File: config.mk
export PLATFORM = asap7
export DESIGN_NAME = grid_cursor_input
export DESIGN_NICKNAME = d
export VERILOG_FILES = /design/src/rtl/grid_cursor_input.sv
export SDC_FILE = /design/constraint.sdc
export NUM_CORES = 1
export LEC_CHECK = 0
export BUFFER_PORTS_ARGS = -buffer_cell BUFx4_ASAP7_75t_R
export CORE_MARGIN = 2
export CORE_UTILIZATION = 61
export CORNER = TC
export CTS_BUF_LIST = BUFx4_ASAP7_75t_R BUFx8_ASAP7_75t_R
export CTS_CLUSTER_DIAMETER = 50
export CTS_CLUSTER_SIZE = 30
export DETAILED_ROUTE_END_ITERATION = 6
export PLACE_DENSITY = 0.82
export RECOVER_POWER = 100
export REMOVE_ABC_BUFFERS = 1
export SKIP_LAST_GASP = 1
export SLEW_MARGIN = 40
export SYNTH_ARGS = -nofsm -noshare
export SYNTH_HDL_FRONTEND = slang
export SYNTH_SLANG_ARGS = --single-unit
File: constraint.sdc
# times in ps, capacitances in fF
create_clock -name CLOCK_50 -period 845 [get_ports CLOCK_50]
set_input_delay 84.5 -clock CLOCK_50 [delete_from_list [all_inputs] [get_ports CLOCK_50]]
set_output_delay 84.5 -clock CLOCK_50 [all_outputs]
set_load 0.5 [all_outputs]
File: src/rtl/grid_cursor_input.sv
// Purpose: debounced three-button cursor over a CELLS-entry occupancy grid that skips occupied cells.
// Latency: press -> event is 2 sync + DEB_CYCLES filter + 1 flop; then 1 cycle per FSM move/seek step.
// Backpressure: none; events arriving while seeking or full are dropped, never queued.
//
// Ports: CLOCK_50 clock; reset synchronous active-high;
//   BUTTON_NEXT / BUTTON_PREV / BUTTON_ENTER raw active-low buttons; grid_marked cell occupancy;
//   cell_cursor registered index; cell_enter one-cycle select pulse;
//   cursor_valid cursor rests on a free cell; grid_full every cell is marked.
// Optional feature: define GRID_CURSOR_AUTO_REPEAT_EN so held NEXT/PREV repeat every REPEAT_CYCLES.
module grid_cursor_input #(
  parameter int CELLS         = 9,
  parameter int CW            = 4,
  parameter int DEB_CYCLES    = 50000,
  parameter int REPEAT_CYCLES = 12500000
) (
  input  logic             CLOCK_50,
  input  logic             reset,
  input  logic             BUTTON_NEXT,
  input  logic             BUTTON_PREV,
  input  logic             BUTTON_ENTER,
  input  logic [CELLS-1:0] grid_marked,
  output logic [CW-1:0]    cell_cursor,
  output logic             cell_enter,
  output logic             cursor_valid,
  output logic             grid_full
);

  localparam int DW      = $clog2(DEB_CYCLES + 1);
  localparam int B_NEXT  = 0;
  localparam int B_PREV  = 1;
  localparam int B_ENTER = 2;

  typedef enum logic [1:0] {
    S_IDLE = 2'd0,
    S_SEEK = 2'd1,
    S_FULL = 2'd2
  } state_t;

  // ---------------- button conditioning ----------------
  logic [2:0]    btn_raw;
  logic [2:0]    sync0;
  logic [2:0]    sync1;
  logic [2:0]    deb;
  logic [2:0]    press;
  logic [2:0]    rep;
  logic [2:0]    evt;
  logic [DW-1:0] deb_cnt [3];

  assign btn_raw = {BUTTON_ENTER, BUTTON_PREV, BUTTON_NEXT};

  // A press is the cycle in which the filter commits a 1->0 change.
  always_comb begin
    press = '0;
    for (int i = 0; i < 3; i++)
      press[i] = deb[i] & ~sync1[i] & (deb_cnt[i] == DW'(DEB_CYCLES - 1));
  end

  always_ff @(posedge CLOCK_50) begin
    if (reset) begin
      sync0   <= '1;
      sync1   <= '1;
      deb     <= '1;
      evt     <= '0;
      deb_cnt <= '{default: '0};
    end else begin
      sync0 <= btn_raw;
      sync1 <= sync0;
      for (int i = 0; i < 3; i++) begin
        // Count consecutive cycles of disagreement; any agreement restarts the count.
        if (sync1[i] != deb[i]) begin
          if (deb_cnt[i] == DW'(DEB_CYCLES - 1)) begin
            deb[i]     <= sync1[i];
            deb_cnt[i] <= '0;
          end else begin
            deb_cnt[i] <= deb_cnt[i] + 1'b1;
          end
        end else begin
          deb_cnt[i] <= '0;
        end
      end
      evt <= press | rep;
    end
  end

`ifdef GRID_CURSOR_AUTO_REPEAT_EN
  localparam int RW = $clog2(REPEAT_CYCLES + 1);
  logic [RW-1:0] rep_cnt [2];

  always_ff @(posedge CLOCK_50) begin
    if (reset) begin
      rep_cnt <= '{default: '0};
    end else begin
      for (int i = 0; i < 2; i++) begin
        if (deb[i])
          rep_cnt[i] <= '0;
        else if (rep_cnt[i] == RW'(REPEAT_CYCLES - 1))
          rep_cnt[i] <= '0;
        else
          rep_cnt[i] <= rep_cnt[i] + 1'b1;
      end
    end
  end

  always_comb begin
    rep = '0;
    for (int i = 0; i < 2; i++)
      rep[i] = ~deb[i] & (rep_cnt[i] == RW'(REPEAT_CYCLES - 1));
  end
`else
  assign rep = '0;
`endif

  // ---------------- cursor FSM ----------------
  state_t        state;
  state_t        state_d;
  logic          dir_fwd;
  logic          dir_fwd_d;
  logic [CW-1:0] cursor_d;
  logic [CW-1:0] cur_inc;
  logic [CW-1:0] cur_dec;
  logic          enter_d;
  logic          here_marked;
  logic          all_marked;
  logic          ev_next_only;
  logic          ev_prev_only;

  assign all_marked   = &grid_marked;
  assign here_marked  = |(grid_marked & (CELLS'(1) << cell_cursor));
  assign cur_inc      = (cell_cursor == CW'(CELLS - 1)) ? '0 : cell_cursor + 1'b1;
  assign cur_dec      = (cell_cursor == '0) ? CW'(CELLS - 1) : cell_cursor - 1'b1;
  // NEXT and PREV together cancel each other.
  assign ev_next_only = evt[B_NEXT] & ~evt[B_PREV];
  assign ev_prev_only = evt[B_PREV] & ~evt[B_NEXT];

  always_ff @(posedge CLOCK_50) begin
    if (reset) begin
      state        <= S_SEEK;
      dir_fwd      <= 1'b1;
      cell_cursor  <= '0;
      cell_enter   <= 1'b0;
      cursor_valid <= 1'b0;
      grid_full    <= 1'b0;
    end else begin
      state        <= state_d;
      dir_fwd      <= dir_fwd_d;
      cell_cursor  <= cursor_d;
      cell_enter   <= enter_d;
      cursor_valid <= (state == S_IDLE);
      grid_full    <= (state == S_FULL);
    end
  end

  always_comb begin
    state_d   = state;
    dir_fwd_d = dir_fwd;
    cursor_d  = cell_cursor;
    if (all_marked) begin
      state_d = S_FULL;
    end else begin
      case (state)
        S_IDLE: begin
          if (here_marked) begin
            state_d   = S_SEEK;
            dir_fwd_d = 1'b1;
          end else if (evt[B_ENTER]) begin
            state_d = S_IDLE;  // ENTER wins; any simultaneous move is dropped
          end else if (ev_next_only) begin
            cursor_d  = cur_inc;
            dir_fwd_d = 1'b1;
            state_d   = S_SEEK;
          end else if (ev_prev_only) begin
            cursor_d  = cur_dec;
            dir_fwd_d = 1'b0;
            state_d   = S_SEEK;
          end
        end
        S_SEEK: begin
          if (!here_marked)
            state_d = S_IDLE;
          else
            cursor_d = dir_fwd ? cur_inc : cur_dec;
        end
        S_FULL: begin
          state_d   = S_SEEK;
          dir_fwd_d = 1'b1;
        end
        default: begin
          state_d   = S_SEEK;
          dir_fwd_d = 1'b1;
        end
      endcase
    end
  end

  always_comb begin
    enter_d = (state == S_IDLE) & ~all_marked & ~here_marked & evt[B_ENTER];
  end

endmodule
==> summary.md, run 1 <==
The flow ran to the end, and the final reports show no timing, DRC or antenna violations. The tools report the required time of the worst setup path as 895 ps. The final route contains 2912 vias. Number of storage elements in the synthesis netlist: 70. The average instance area after synthesis was 0.131 µm².

Standard cell with the maximum stage delay on the critical path: DFFHQNx1_ASAP7_75t_R. CTS placed an instance of BUFx4_ASAP7_75t_R at the clock tree root. The count of unique library cells instantiated by Yosys is 27, and the number of setup violations in the final report is 0. The antenna diode count is 0, and the clock slew seen by the registers of the worst setup and hold paths is 23 ps.

The number of routed nets with antenna violations is 0. The most numerous cell type found on the critical path is OR5x1_ASAP7_75t_R. The tools report the core region area as 71.9 µm². The floorplan has 31 rows. The tools report the synthesized instance count as 350. Entering global routing, the biggest net connects 17 pins. The endpoint kind of the worst setup timing path is a flip-flop. The logs give 421 for the total placed cells including tap cells and 1.10 mm for the wire length of the first global-routing pass.

The cell family contributing the most delay on the critical path was simple AND/OR/NAND/NOR gates. The wire length reported by the detailed router came out at 656 µm. The run gives 2 as the largest buffer count on any clock path. The total global routing track utilization came out at 4.98%.

The synthesis warning total came out at 1. Once detailed placement completed, the half-perimeter wirelength came to 476 µm. The share of Yosys cell area claimed by the top area cell type came out at 44.5%. By startpoint and endpoint, the worst setup path is classified as reg -> reg. After clock tree synthesis, the setup repair step added 0 buffers. The clock drives 70 sinks. Derived from the worst setup path, the maximum achievable clock frequency is 2580 MHz. The number of H-tree branching levels is 3, and the portion of the post-synthesis area used by sequential elements is 44.5%. The pre-antenna-repair detailed-routing pass consisted of 4 iterations. Traced cell by cell, the critical path runs through OR5x1 -> OR5x1 -> OR4x1 -> OR2x2 -> OR3x1 -> XOR2x2 -> AND2x2. The fraction of synthesis flops using an asynchronous set or reset pin is 0%, and the total internal power is 0.000165 W.

The max-slew violation total from the final report was 0; the synthesized cell area was 45.9 µm². The delay of the slowest cell on the worst path was 68 ps; the routing usage on M3 was 9.62%. Number of hold-slack violations in the final timing report: 0. The class of the worst hold path was reg -> reg. The die width is 12.7 µm, and the post-route minimum period is 387 ps. Global routing finished with a remaining overflow of 0. The arrival time at the worst endpoint came out at 437 ps. Sum of negative setup slack: 0 ps. TritonCTS built the clock tree. Headroom to the max-slew limit came out at 62.7%.

On the final layout, the worst hold slack is 44.5 ps. The static power due to leakage came out at 44.1 nW. The M2 layer usage reported by global route is 10.5%. In the final layout, the share of cells above drive strength 1 is 24.6%. The number of buffers and inverters on the critical path is 0. Routability-driven placement finished with a final weighted congestion of 0.558.

Of all nets on the critical path, the largest fanout is 5. The logs give 21 for the I/O pin count and 9 for the number of buffers added by the clock tree synthesis step. The number of hold buffers added after CTS was 0. In this run, the combinational gates consume 28.9% of the power. After detailed routing, the number of remaining DRC violations is 0. The power consumption was 0.000237 W; the sequential share of power was 46.8%. In this run the most used layer during global routing was M2. The clock arrives with 4.68 ps of skew. After the last flow step, the layout net total stands at 384. The filler-free cell count of the finished design came out at 436.

The initial utilization of the core area, before any placement, comes to 63.9%. In this run the tool buffered the top-level ports with 20 buffer cells. The number of gates resized after CTS was 0; the number of vias per cell was 6.68. Global routing consumed, on the M4 layer, 2.29% of the routing resources. Yosys instantiated no cell more often than DFFHQNx1_ASAP7_75t_R.

Transition time at the pin with the least slew margin: 119 ps. Setup repair after global routing left no endpoint under its margin. The commonest cells after synthesis are 70 x DFFHQNx1_ASAP7_75t_R, 48 x AND3x1_ASAP7_75t_R, 45 x NAND2x1_ASAP7_75t_R, 31 x INVx1_ASAP7_75t_R, 21 x OR2x2_ASAP7_75t_R. Of the total power, the clock network draws 24.3%. The clock network latency to the later pin of the worst-skew pair was 63 ps.

The DRC marker count from the first detailed-route iteration was 74. VDD sags by at most 1.54 mV. The final routed wire length divided by cell count came out at 1.50 µm.

The die span in y works out to 12.7 µm. The total die area is 161 µm². Max-cap violations in this run came to 0. Of all cell types, the one taking the most synthesized area is DFFHQNx1_ASAP7_75t_R.

The tools report the type of element launching the critical path as a flip-flop. The number of global-route vias before repair is 2694, and the layout-stage area growth over the synthesis result is 9.59%. The switching share of power works out to 30.7%. In this run the power spent charging and discharging nets is 0.0000729 W. Yosys attributes the largest share of cell area to DFFHQNx1_ASAP7_75t_R 44%, AND3x1_ASAP7_75t_R 9.1%, NAND2x1_ASAP7_75t_R 8.6%, OR2x2_ASAP7_75t_R 4.0%, OR3x1_ASAP7_75t_R 3.6%.

The worst register-to-register path has a setup slack of 458 ps. The cell area power density is 4720 nW/µm². In the synthesized netlist the dominant register cell turns out to be DFFHQNx1_ASAP7_75t_R. Dividing the final minimum period by the clock period gives 45.8%.
## registers in the layout, summed over array words and instances, names as in the netlist
name and count:
state 2, cell_enter 1, cursor_valid 1, dir_fwd 1
sync1 3, cell_cursor 4, deb 3, grid_full 1
deb_cnt 48, evt 3, sync0 3
## final timing paths
| path | start | end | cells after the start |
|---|---|---|---|
| hold / removal | sync0[1] | sync1[1] | 1 |
| setup / recovery | deb_cnt[16] | deb_cnt[31] | 7 |
| setup reg to reg | deb_cnt[16] | deb_cnt[31] | 7 |
| hold reg to reg | sync0[1] | sync1[1] | 1 |
## through the flow
stage	worst slack [ps]	util [%]	instance area, µm²
global route	446	70.0	50.3
detailed placement	454	68.1	48.9
finish	458	70.0	50.3
global placement	460	68.1	48.9
CTS	457	70.0	50.3
floorplan	468	-	45.1
## per-layer routing
layer / wire, µm / part of all wire (%)
M5: 27 / 4.1
M7: 0 / 0
M6: 0 / 0
M4: 38 / 5.8
M2: 269 / 41
M3: 321 / 49
## cells in the final DEF (no fill, tap or decap)
| cell | netlist | routed |
|---|---|---|
| DFFHQNx1_ASAP7_75t_R | 70 | 70 |
| AND3x1_ASAP7_75t_R | 48 | 48 |
| NAND2x1_ASAP7_75t_R | 45 | 45 |
| INVx1_ASAP7_75t_R | 31 | 31 |
| BUFx4_ASAP7_75t_R | 0 | 28 |
| OR2x2_ASAP7_75t_R | 21 | 21 |
| OR3x1_ASAP7_75t_R | 19 | 19 |
| AO21x1_ASAP7_75t_R | 17 | 17 |
| AND2x2_ASAP7_75t_R | 16 | 16 |
| OR4x1_ASAP7_75t_R | 13 | 13 |
| XOR2x2_ASAP7_75t_R | 10 | 10 |
| OAI21x1_ASAP7_75t_R | 10 | 10 |
| AND4x1_ASAP7_75t_R | 7 | 7 |
| AOI21x1_ASAP7_75t_R | 6 | 6 |
| OR5x1_ASAP7_75t_R | 5 | 5 |
| NOR2x1_ASAP7_75t_R | 4 | 4 |
| OA211x2_ASAP7_75t_R | 3 | 3 |
| XNOR2x2_ASAP7_75t_R | 3 | 3 |
| AO221x1_ASAP7_75t_R | 2 | 2 |
| OA21x2_ASAP7_75t_R | 2 | 2 |
| INVx4_ASAP7_75t_R | 0 | 2 |
| INVx2_ASAP7_75t_R | 0 | 2 |
| NAND3x1_ASAP7_75t_R | 1 | 1 |
| AND5x1_ASAP7_75t_R | 1 | 1 |
| XNOR2x1_ASAP7_75t_R | 1 | 1 |
| AND2x4_ASAP7_75t_R | 1 | 1 |
| OA22x2_ASAP7_75t_R | 1 | 1 |
| AO32x1_ASAP7_75t_R | 1 | 1 |
| AOI211x1_ASAP7_75t_R | 1 | 1 |
| INVx3_ASAP7_75t_R | 0 | 1 |
| INVx5_ASAP7_75t_R | 0 | 1 |
| BUFx2_ASAP7_75t_R | 11 | 1 |
## cell type report
class,instances,area (µm²)
multi-input cells,238,23.3
fillers,350,21.6
flip-flops and latches,70,20.4
repair buffers,20,2.01
well taps,62,1.81
inverters,31,1.36
clock buffers,9,0.919
clock inverters,6,0.467
## cells by family (layout without fill, tap and decap cells)
logic type | after synthesis | after routing | share of synthesized area (%)
buffers and inverters | 42 | 66 | 4.70
and+or+nand+nor | 181 | 181 | 35.8
xor gates and xnor gates | 14 | 14 | 4.92
DFF | 70 | 70 | 44.5
AOI/OAI and AO/OA | 43 | 43 | 10.1
## power groups by stage
| stage | Combinational [W] | Sequential (W) | Clock [W] |
|---|---|---|---|
| 2_1_floorplan | 0.0000583 | 0.000114 | 0 |
| 3_3_place_gp | 0.0000678 | 0.000115 | 0 |
| 3_5_place_dp | 0.0000684 | 0.000115 | 0 |
| 4_1_cts | 0.0000685 | 0.000111 | 0.0000582 |
| 5_1_grt | 0.0000712 | 0.000111 | 0.0000613 |
| 6_report | 0.0000686 | 0.000111 | 0.0000576 |
No activity file was read; power rests on OpenSTA's default activity.
==> run 2, diff against run 1 <==
ABC_AREA = 1   (was unset)
PLACE_DENSITY = 0.81   (was 0.82)
clock period = 360 ps   (was 845 ps; I/O delays follow)
==> summary.md, run 2 <==
The average instance area after synthesis came out at 0.128 µm² (was 0.131 µm²). The wire length reported by the detailed router is 775 µm (was 656 µm), and the layout cell share with drive strength beyond 1 is 22.4% (was 24.6%). The final clock skew was 4.82 ps (was 4.68 ps); the synthesized cell area was 56.4 µm² (was 45.9 µm²). The die width is 13.6 µm (was 12.7 µm), and the I/O pin count is 21 (unchanged). The tools report the largest buffer count on any clock path as 2 (unchanged). TritonCTS built the clock tree.

For the total placed cells including tap cells, the log shows 520 (was 421). The run gives 5.52% (was 4.98%) as the total global routing track utilization. The type of the setup path with the least slack was reg -> reg (unchanged). The die span in y was 13.6 µm (was 12.7 µm); the cell area power density was 10100 nW/µm² (was 4720 nW/µm²). The logs give 35 (was 31) for the number of standard-cell rows in the floorplan and 16 (was 17) for the maximum number of pins on one net before global-route repair. The run gives 0 ps (unchanged) as the sum of negative setup slack.

Largest cells by area after synthesis: DFFHQNx1_ASAP7_75t_R 36%, NAND2x1_ASAP7_75t_R 7.3%, NOR2x1_ASAP7_75t_R 5.7%, AND3x1_ASAP7_75t_R 5.6%, OAI21x1_ASAP7_75t_R 4.8% (was DFFHQNx1_ASAP7_75t_R 44%, AND3x1_ASAP7_75t_R 9.1%, NAND2x1_ASAP7_75t_R 8.6%, OR2x2_ASAP7_75t_R 4.0%, OR3x1_ASAP7_75t_R 3.6%). The number of routed nets with antenna violations was 0 (unchanged); the layout-stage area growth over the synthesis result was 7.17% (was 9.59%). The number of flip-flops under the largest register name was 48 (unchanged); the number of gates resized after CTS was 0 (unchanged). Type of element launching the critical path: a flip-flop (unchanged).

The library cell with the highest instance count after synthesis was DFFHQNx1_ASAP7_75t_R (unchanged). The count of unique library cells instantiated by Yosys was 35 (was 27). The logs give 0 (unchanged) for the antenna diode count and 62 ps (was 63 ps) for the clock network latency to the later pin of the worst-skew pair. Setup repair after global routing left no endpoint under its margin. The worst hold slack after final layout is 3.30 ps (was 44.5 ps). The post-CTS setup repair buffer count is 0 (unchanged), and the number of vias per cell is 6.20 (was 6.68). The number of setup violations in the final report was 0 (unchanged); the highest clock rate was 3070 MHz (was 2580 MHz). The total congestion overflow after global routing was 0 (unchanged); the detailed-routing iteration count for the pre-antenna-repair pass was 3 (was 4).

The share of Yosys cell area claimed by the top area cell type was 36.2% (was 44.5%). The final core area utilization is 66.9% (was 70.0%), and the max-slew violation total from the final report is 0 (unchanged). The number of global-route vias before repair is 3350 (was 2694). The total number of clock tree sinks came out at 70 (unchanged).

The total of buffers placed on input and output ports is 20 (unchanged). The run gives 51.3 nW (was 44.1 nW) as the static power due to leakage. The fraction of synthesis flops using an asynchronous set or reset pin works out to 0% (unchanged). The number of max-cap violations was 0 (unchanged); the core region area was 90.3 µm² (was 71.9 µm²). For the synthesis warning total, the log shows 1 (unchanged). The library cell used as clock root buffer is BUFx4_ASAP7_75t_R (unchanged).

The run gives 0.000612 W (was 0.000237 W) as the power consumption. The worst IR drop on VDD was 4.43 mV (was 1.54 mV); the worst-path maximum fanout was 9 (was 5). Top cell types by occurrence after synthesis: 70 x DFFHQNx1_ASAP7_75t_R, 61 x INVx1_ASAP7_75t_R, 47 x NAND2x1_ASAP7_75t_R, 37 x NOR2x1_ASAP7_75t_R, 36 x AND3x1_ASAP7_75t_R (was 70 x DFFHQNx1_ASAP7_75t_R, 48 x AND3x1_ASAP7_75t_R, 45 x NAND2x1_ASAP7_75t_R, 31 x INVx1_ASAP7_75t_R, 21 x OR2x2_ASAP7_75t_R).

The count of unresolved DRC violations after routing is 0 (unchanged). The portion of the post-synthesis area used by sequential elements was 36.2% (was 44.5%). The run gives 1.39 mm (was 1.10 mm) as the wire length of the first global-routing pass.

The tightest slew margin relative to the limit is 59.2% (was 62.7%), and the post-route clock period utilization is 90.6% (was 45.8%). The detailed-placement wirelength estimate is 614 µm (was 476 µm), and the final routed wire length divided by cell count is 1.44 µm (was 1.50 µm). The clock slew seen by the registers of the worst setup and hold paths was 24 ps (was 23 ps). Required time of the worst setup path: 410 ps (was 895 ps).

The run gives 0.574 (was 0.558) as the final estimated routing congestion in global placement. For the synthesized instance count, the log shows 441 (was 350). Class of the worst hold path: in -> reg (was reg -> reg). For the arrival time at the worst endpoint, the log shows 376 ps (was 437 ps). The initial core utilization was 62.4% (was 63.9%); the number of buffers added by the clock tree synthesis step was 9 (unchanged). The flow ran to the end, and the final reports show no timing, DRC or antenna violations. The final net count was 478 (was 384). The number of storage elements in the synthesis netlist works out to 70 (unchanged). Commonest register cell after synthesis: DFFHQNx1_ASAP7_75t_R (unchanged).

The dominant cell type by area after synthesis is DFFHQNx1_ASAP7_75t_R (unchanged). Most common library cell in the layout ignoring fill and taps: DFFHQNx1_ASAP7_75t_R (unchanged). The number of hold-slack violations in the final timing report is 0 (unchanged). The transition time at the pin with the least slew margin came out at 131 ps (was 119 ps). The number of H-tree branching levels was 3 (unchanged); the cts-stage hold buffer count was 1 (was 0).

The post-route minimum period is 326 ps (was 387 ps). The filler-free cell count of the finished design is 539 (was 436), and the DRC marker count from the first detailed-route iteration is 63 (was 74). Endpoint kind of the worst setup timing path: a flip-flop (unchanged). Total die area: 185 µm² (was 161 µm²). The register with the most flip-flops was deb_cnt (unchanged). Most used cells in the layout excluding fill and tap cells: 70 x DFFHQNx1_ASAP7_75t_R, 67 x INVx1_ASAP7_75t_R, 50 x NAND2x1_ASAP7_75t_R (was 70 x DFFHQNx1_ASAP7_75t_R, 48 x AND3x1_ASAP7_75t_R, 45 x NAND2x1_ASAP7_75t_R). The run gives 3343 (was 2912) as the routed via count. Registers with the most flip-flops: deb_cnt: 48 flops, cell_cursor: 4 flops (unchanged).
[run 2: area by class of cell]
class	count	area, µm²
inverter	73	3.38
clock inverter	5	0.394
fill	491	29.9
sequential	70	20.4
tap	70	2.04
multi-input combinational	287	30.7
clock buffer	11	1.27
timing repair buffer	23	2.23
[run 2: path summary, 6_finish.rpt]
check	start	end	slack [ps]	cells after the start
worst max-delay path	deb_cnt[0]	deb_cnt[1]	34	9
worst min-delay path	BUTTON_NEXT	sync0[0]	3	2
worst max register to register	deb_cnt[0]	deb_cnt[1]	34	9
worst min register to register	sync0[0]	sync1[0]	44	1
[run 2: metrics by stage]
step | area (µm²) | worst slack (ps)
after floorplan | 55.1 | 71.6
after global placement | 59.2 | 62.5
after detailed placement | 59.2 | 57.5
after CTS | 60.9 | 58.1
after global routing | 60.4 | 22.7
final | 60.4 | 34.0
[run 2: where the power goes]
group	switching [W]	internal, W
sequential	0.0000178	0.000245
clock	0.0000843	0.0000693
combinational	0.000124	0.0000726
[run 2: metal layers]
| layer | wire [µm] | vias up | global-route usage (%) |
|---|---|---|---|
| M4 | 48 | 14 | 1.56 |
| M1 | - | 1457 | - |
| M3 | 394 | 102 | 11.5 |
| M7 | 0 | - | 0 |
| M6 | 0 | 0 | 0 |
| M2 | 318 | 1770 | 12.0 |
| M5 | 13 | 0 | 1.66 |
[run 2: kinds of logic (layout without fill, tap and decap cells)]
kind of cell / after synthesis / in the layout / share of synthesized area [%]
xor gates and xnor gates: 9 / 9 / 2.56
AOI/OAI and AO/OA: 73 / 73 / 14.2
buffers and inverters: 84 / 112 / 8.41
and+or+nand+nor: 205 / 205 / 38.6
DFF: 70 / 70 / 36.2
[run 2: critical path: stages, from the launching register on]
cell and delay [ps]:
DFFHQNx1_ASAP7_75t_R 67, INVx3_ASAP7_75t_R 13, NAND2x1_ASAP7_75t_R 22, NOR2x1_ASAP7_75t_R 29
INVx4_ASAP7_75t_R 15, NOR2x1_ASAP7_75t_R 19, AND2x2_ASAP7_75t_R 31, AO21x1_ASAP7_75t_R 56
INVx6_ASAP7_75t_R 27, AND3x2_ASAP7_75t_R 32
==> run 3, diff against run 2 <==
clock period = 365 ps   (was 360 ps; I/O delays follow)
==> summary.md, run 3 (synthesis results as in run 2) <==
The flow ran to the end, and the final reports show no timing, DRC or antenna violations. The logs give 0 (unchanged) for the post-CTS setup repair buffer count and 20.4 µm² (unchanged) for the area occupied by registers. DRC marker count from the first detailed-route iteration: 67 (was 63).

Endpoint kind of the worst setup timing path: a flip-flop (unchanged). For the number of routed nets with antenna violations, the log shows 0 (unchanged). The most common library cell in the layout ignoring fill and taps is DFFHQNx1_ASAP7_75t_R (unchanged). The worst IR drop on VDD was 4.42 mV (was 4.43 mV). Final estimated routing congestion in global placement: 0.573 (was 0.574).

The global-route M4 utilization was 1.60% (was 1.56%). For the M2 layer usage reported by global route, the log shows 12.2% (was 12.0%). The run gives 0 (unchanged) as the total congestion overflow after global routing. The logs give 5.64% (was 5.52%) for the total global routing track utilization and 90.3 µm² (unchanged) for the core region area. The cell area power density is 10100 nW/µm² (about the same), and the area after detailed placement is 59.2 µm² (unchanged).

The transition time at the pin with the least slew margin was 132 ps (was 131 ps); the number of H-tree branching levels was 3 (unchanged). The buffering stage count on the worst path with inverters included was 3 (unchanged); the count of unresolved DRC violations after routing was 0 (unchanged). The number of vias per cell was 6.30 (was 6.20); the delay of the slowest cell on the worst path was 66 ps (was 67 ps).

The run gives 42.7% (was 42.9%) as the sequential share of power. For the largest buffer count on any clock path, the log shows 2 (unchanged). The cell family contributing the most delay on the critical path is simple AND/OR/NAND/NOR gates (unchanged).

The die width came out at 13.6 µm (unchanged). Standard cell with the maximum stage delay on the critical path: DFFHQNx1_ASAP7_75t_R (unchanged). Registers with the most flip-flops: deb_cnt: 48 flops, cell_cursor: 4 flops (unchanged). The maximum number of pins on one net before global-route repair is 16 (unchanged), and the number of buffers added by the clock tree synthesis step is 9 (unchanged). Total die area: 185 µm² (unchanged). The area of combinational cells with multiple inputs is 30.7 µm² (about the same), and the clock slew seen by the registers of the worst setup and hold paths is 24 ps (about the same).

Class of the worst hold path: in -> reg (unchanged). Arrival time at the worst endpoint: 374 ps (was 376 ps). The tools report the I/O pin count as 21 (unchanged). Setup repair after global routing left no endpoint under its margin. The number of setup violations in the final report is 0 (unchanged), and the max-slew violation total from the final report is 0 (unchanged).

For the routing usage on M3, the log shows 11.9% (was 11.5%). For the final clock skew, the log shows 4.40 ps (was 4.82 ps). The tightest slew margin relative to the limit is 58.7% (was 59.2%), and the total internal power is 0.000388 W (was 0.000386 W). The tools report the number of max-cap violations as 0 (unchanged). For the number of inserted filler cells in the final layout, the log shows 489 (was 491). The final routed wire length divided by cell count was 1.47 µm (was 1.44 µm). The tools report the worst-case setup slack after placement as 62.7 ps (was 57.5 ps). The type of element launching the critical path was a flip-flop (unchanged).

For the power spent charging and discharging nets, the log shows 0.000219 W (was 0.000226 W). The logs give 3080 MHz (was 3070 MHz) for the highest clock rate and 3 (unchanged) for the detailed-routing iteration count for the pre-antenna-repair pass. The post-route minimum period is 324 ps (was 326 ps). The run gives 3341 (was 3350) as the number of global-route vias before repair. The post-route clock period utilization is 88.8% (was 90.6%), and the total of buffers placed on input and output ports is 20 (unchanged).

Most used cells in the layout excluding fill and tap cells: 70 x DFFHQNx1_ASAP7_75t_R, 67 x INVx1_ASAP7_75t_R, 50 x NAND2x1_ASAP7_75t_R (unchanged). The worst path setup slack after routing is 40.8 ps (was 34.0 ps). The static power due to leakage came out at 51.2 nW (was 51.3 nW). The library cell used as clock root buffer was BUFx4_ASAP7_75t_R (unchanged).

The tools report the sum of negative setup slack as 0 ps (unchanged). The switching share of power is 36.0% (was 36.9%). The most crowded layer after global routing is M2 (unchanged). For the initial core utilization, the log shows 62.4% (unchanged).

The type of the setup path with the least slack is reg -> reg (unchanged). For the wire length of the first global-routing pass, the log shows 1.42 mm (was 1.39 mm). The run gives 790 µm (was 775 µm) as the wire length reported by the detailed router.

The logs give 616 µm (was 614 µm) for the detailed-placement wirelength estimate and 3382 (was 3343) for the routed via count. The number of standard-cell rows in the floorplan was 35 (unchanged). For the required time of the worst setup path, the log shows 414 ps (was 410 ps). Number of hold-slack violations in the final timing report: 0 (unchanged). The part of the total power dissipated in combinational logic was 32.0% (about the same); the number of flip-flops under the largest register name was 48 (unchanged). Critical path, cell by cell: INVx3 -> NAND2x1 -> NOR2x1 -> INVx4 -> NOR2x1 -> AND2x2 -> AO21x1 -> INVx6 -> AND3x2 (unchanged). Clock network latency to the later pin of the worst-skew pair: 62 ps (about the same). TritonCTS built the clock tree. The register with the most flip-flops is deb_cnt (unchanged). The die span in y was 13.6 µm (unchanged). The worst-path maximum fanout works out to 9 (unchanged). Layout-stage area growth over the synthesis result: 7.06% (was 7.17%). The total number of clock tree sinks was 70 (unchanged); the clock network fraction of total power was 25.3% (was 25.1%). The tools report the final net count as 476 (was 478).

The layout cell share with drive strength beyond 1 came out at 22.3% (was 22.4%). The tools report the post-route standard cell area excluding fillers as 60.3 µm² (was 60.4 µm²). Most numerous cell on the critical path: NOR2x1_ASAP7_75t_R (unchanged). For the antenna diode count, the log shows 0 (unchanged).
## run 3: path summary, 6_finish.rpt
check	to	start	depth (start not counted)	slack, ps
max	deb_cnt[1]	deb_cnt[0]	9	41
max reg2reg	deb_cnt[1]	deb_cnt[0]	9	41
min reg2reg	sync1[0]	sync0[0]	1	44
min	sync0[1]	BUTTON_PREV	2	4
## run 3: per-stage QoR
| step | utilization, % | total power, W | cells | hold WS (ps) |
|---|---|---|---|---|
| finish | 66.8 | 0.000606 | 537 | 3.60 |
| floorplan | - | 0.000440 | 430 | 31.2 |
| CTS | 67.4 | 0.000616 | 536 | 0.342 |
| global placement | 65.6 | 0.000468 | 520 | 45.8 |
| detailed placement | 65.6 | 0.000470 | 520 | 45.9 |
| global route | 66.8 | 0.000627 | 537 | 0.600 |
## run 3: area by class of cell
type | count | area share [%]
Timing Repair Buffer | 21 | 3.46
Sequential cell | 70 | 33.8
Clock inverter | 3 | 0.362
Tap cell | 70 | 3.38
Multi-Input combinational cell | 287 | 50.9
Clock buffer | 13 | 2.44
Inverter | 73 | 5.61
## run 3: per-layer routing
layer	part of all wire (%)	routed length (µm)
M3	51	404
M7	0	0
M5	1.9	15
M4	6.3	50
M6	0	0
M2	40	319
## run 3: worst register-to-register path, delay by kind of cell, from the launching register on
| kind | cells | stage delay, ps |
|---|---|---|
| AND/OR/NAND/NOR | 5 | 134 |
| AO/OA/AOI/OAI | 1 | 57 |
| flip-flops | 1 | 66 |
| buffers and inverters | 3 | 56 |
## run 3: what timing repair did
action / in CTS / in global routing
hold buffers: 0 / 1
hold endpoints to repair: 0 / 3
gates resized for setup: 0 / 0
## run 3: power groups by stage
stage	logic, W	clock network [W]	registers, W
after floorplan	0.000171	0	0.000269
after global placement	0.000198	0	0.000270
after detailed placement	0.000199	0	0.000270
after CTS	0.000200	0.000155	0.000260
after global routing	0.000205	0.000163	0.000260
final	0.000194	0.000153	0.000259
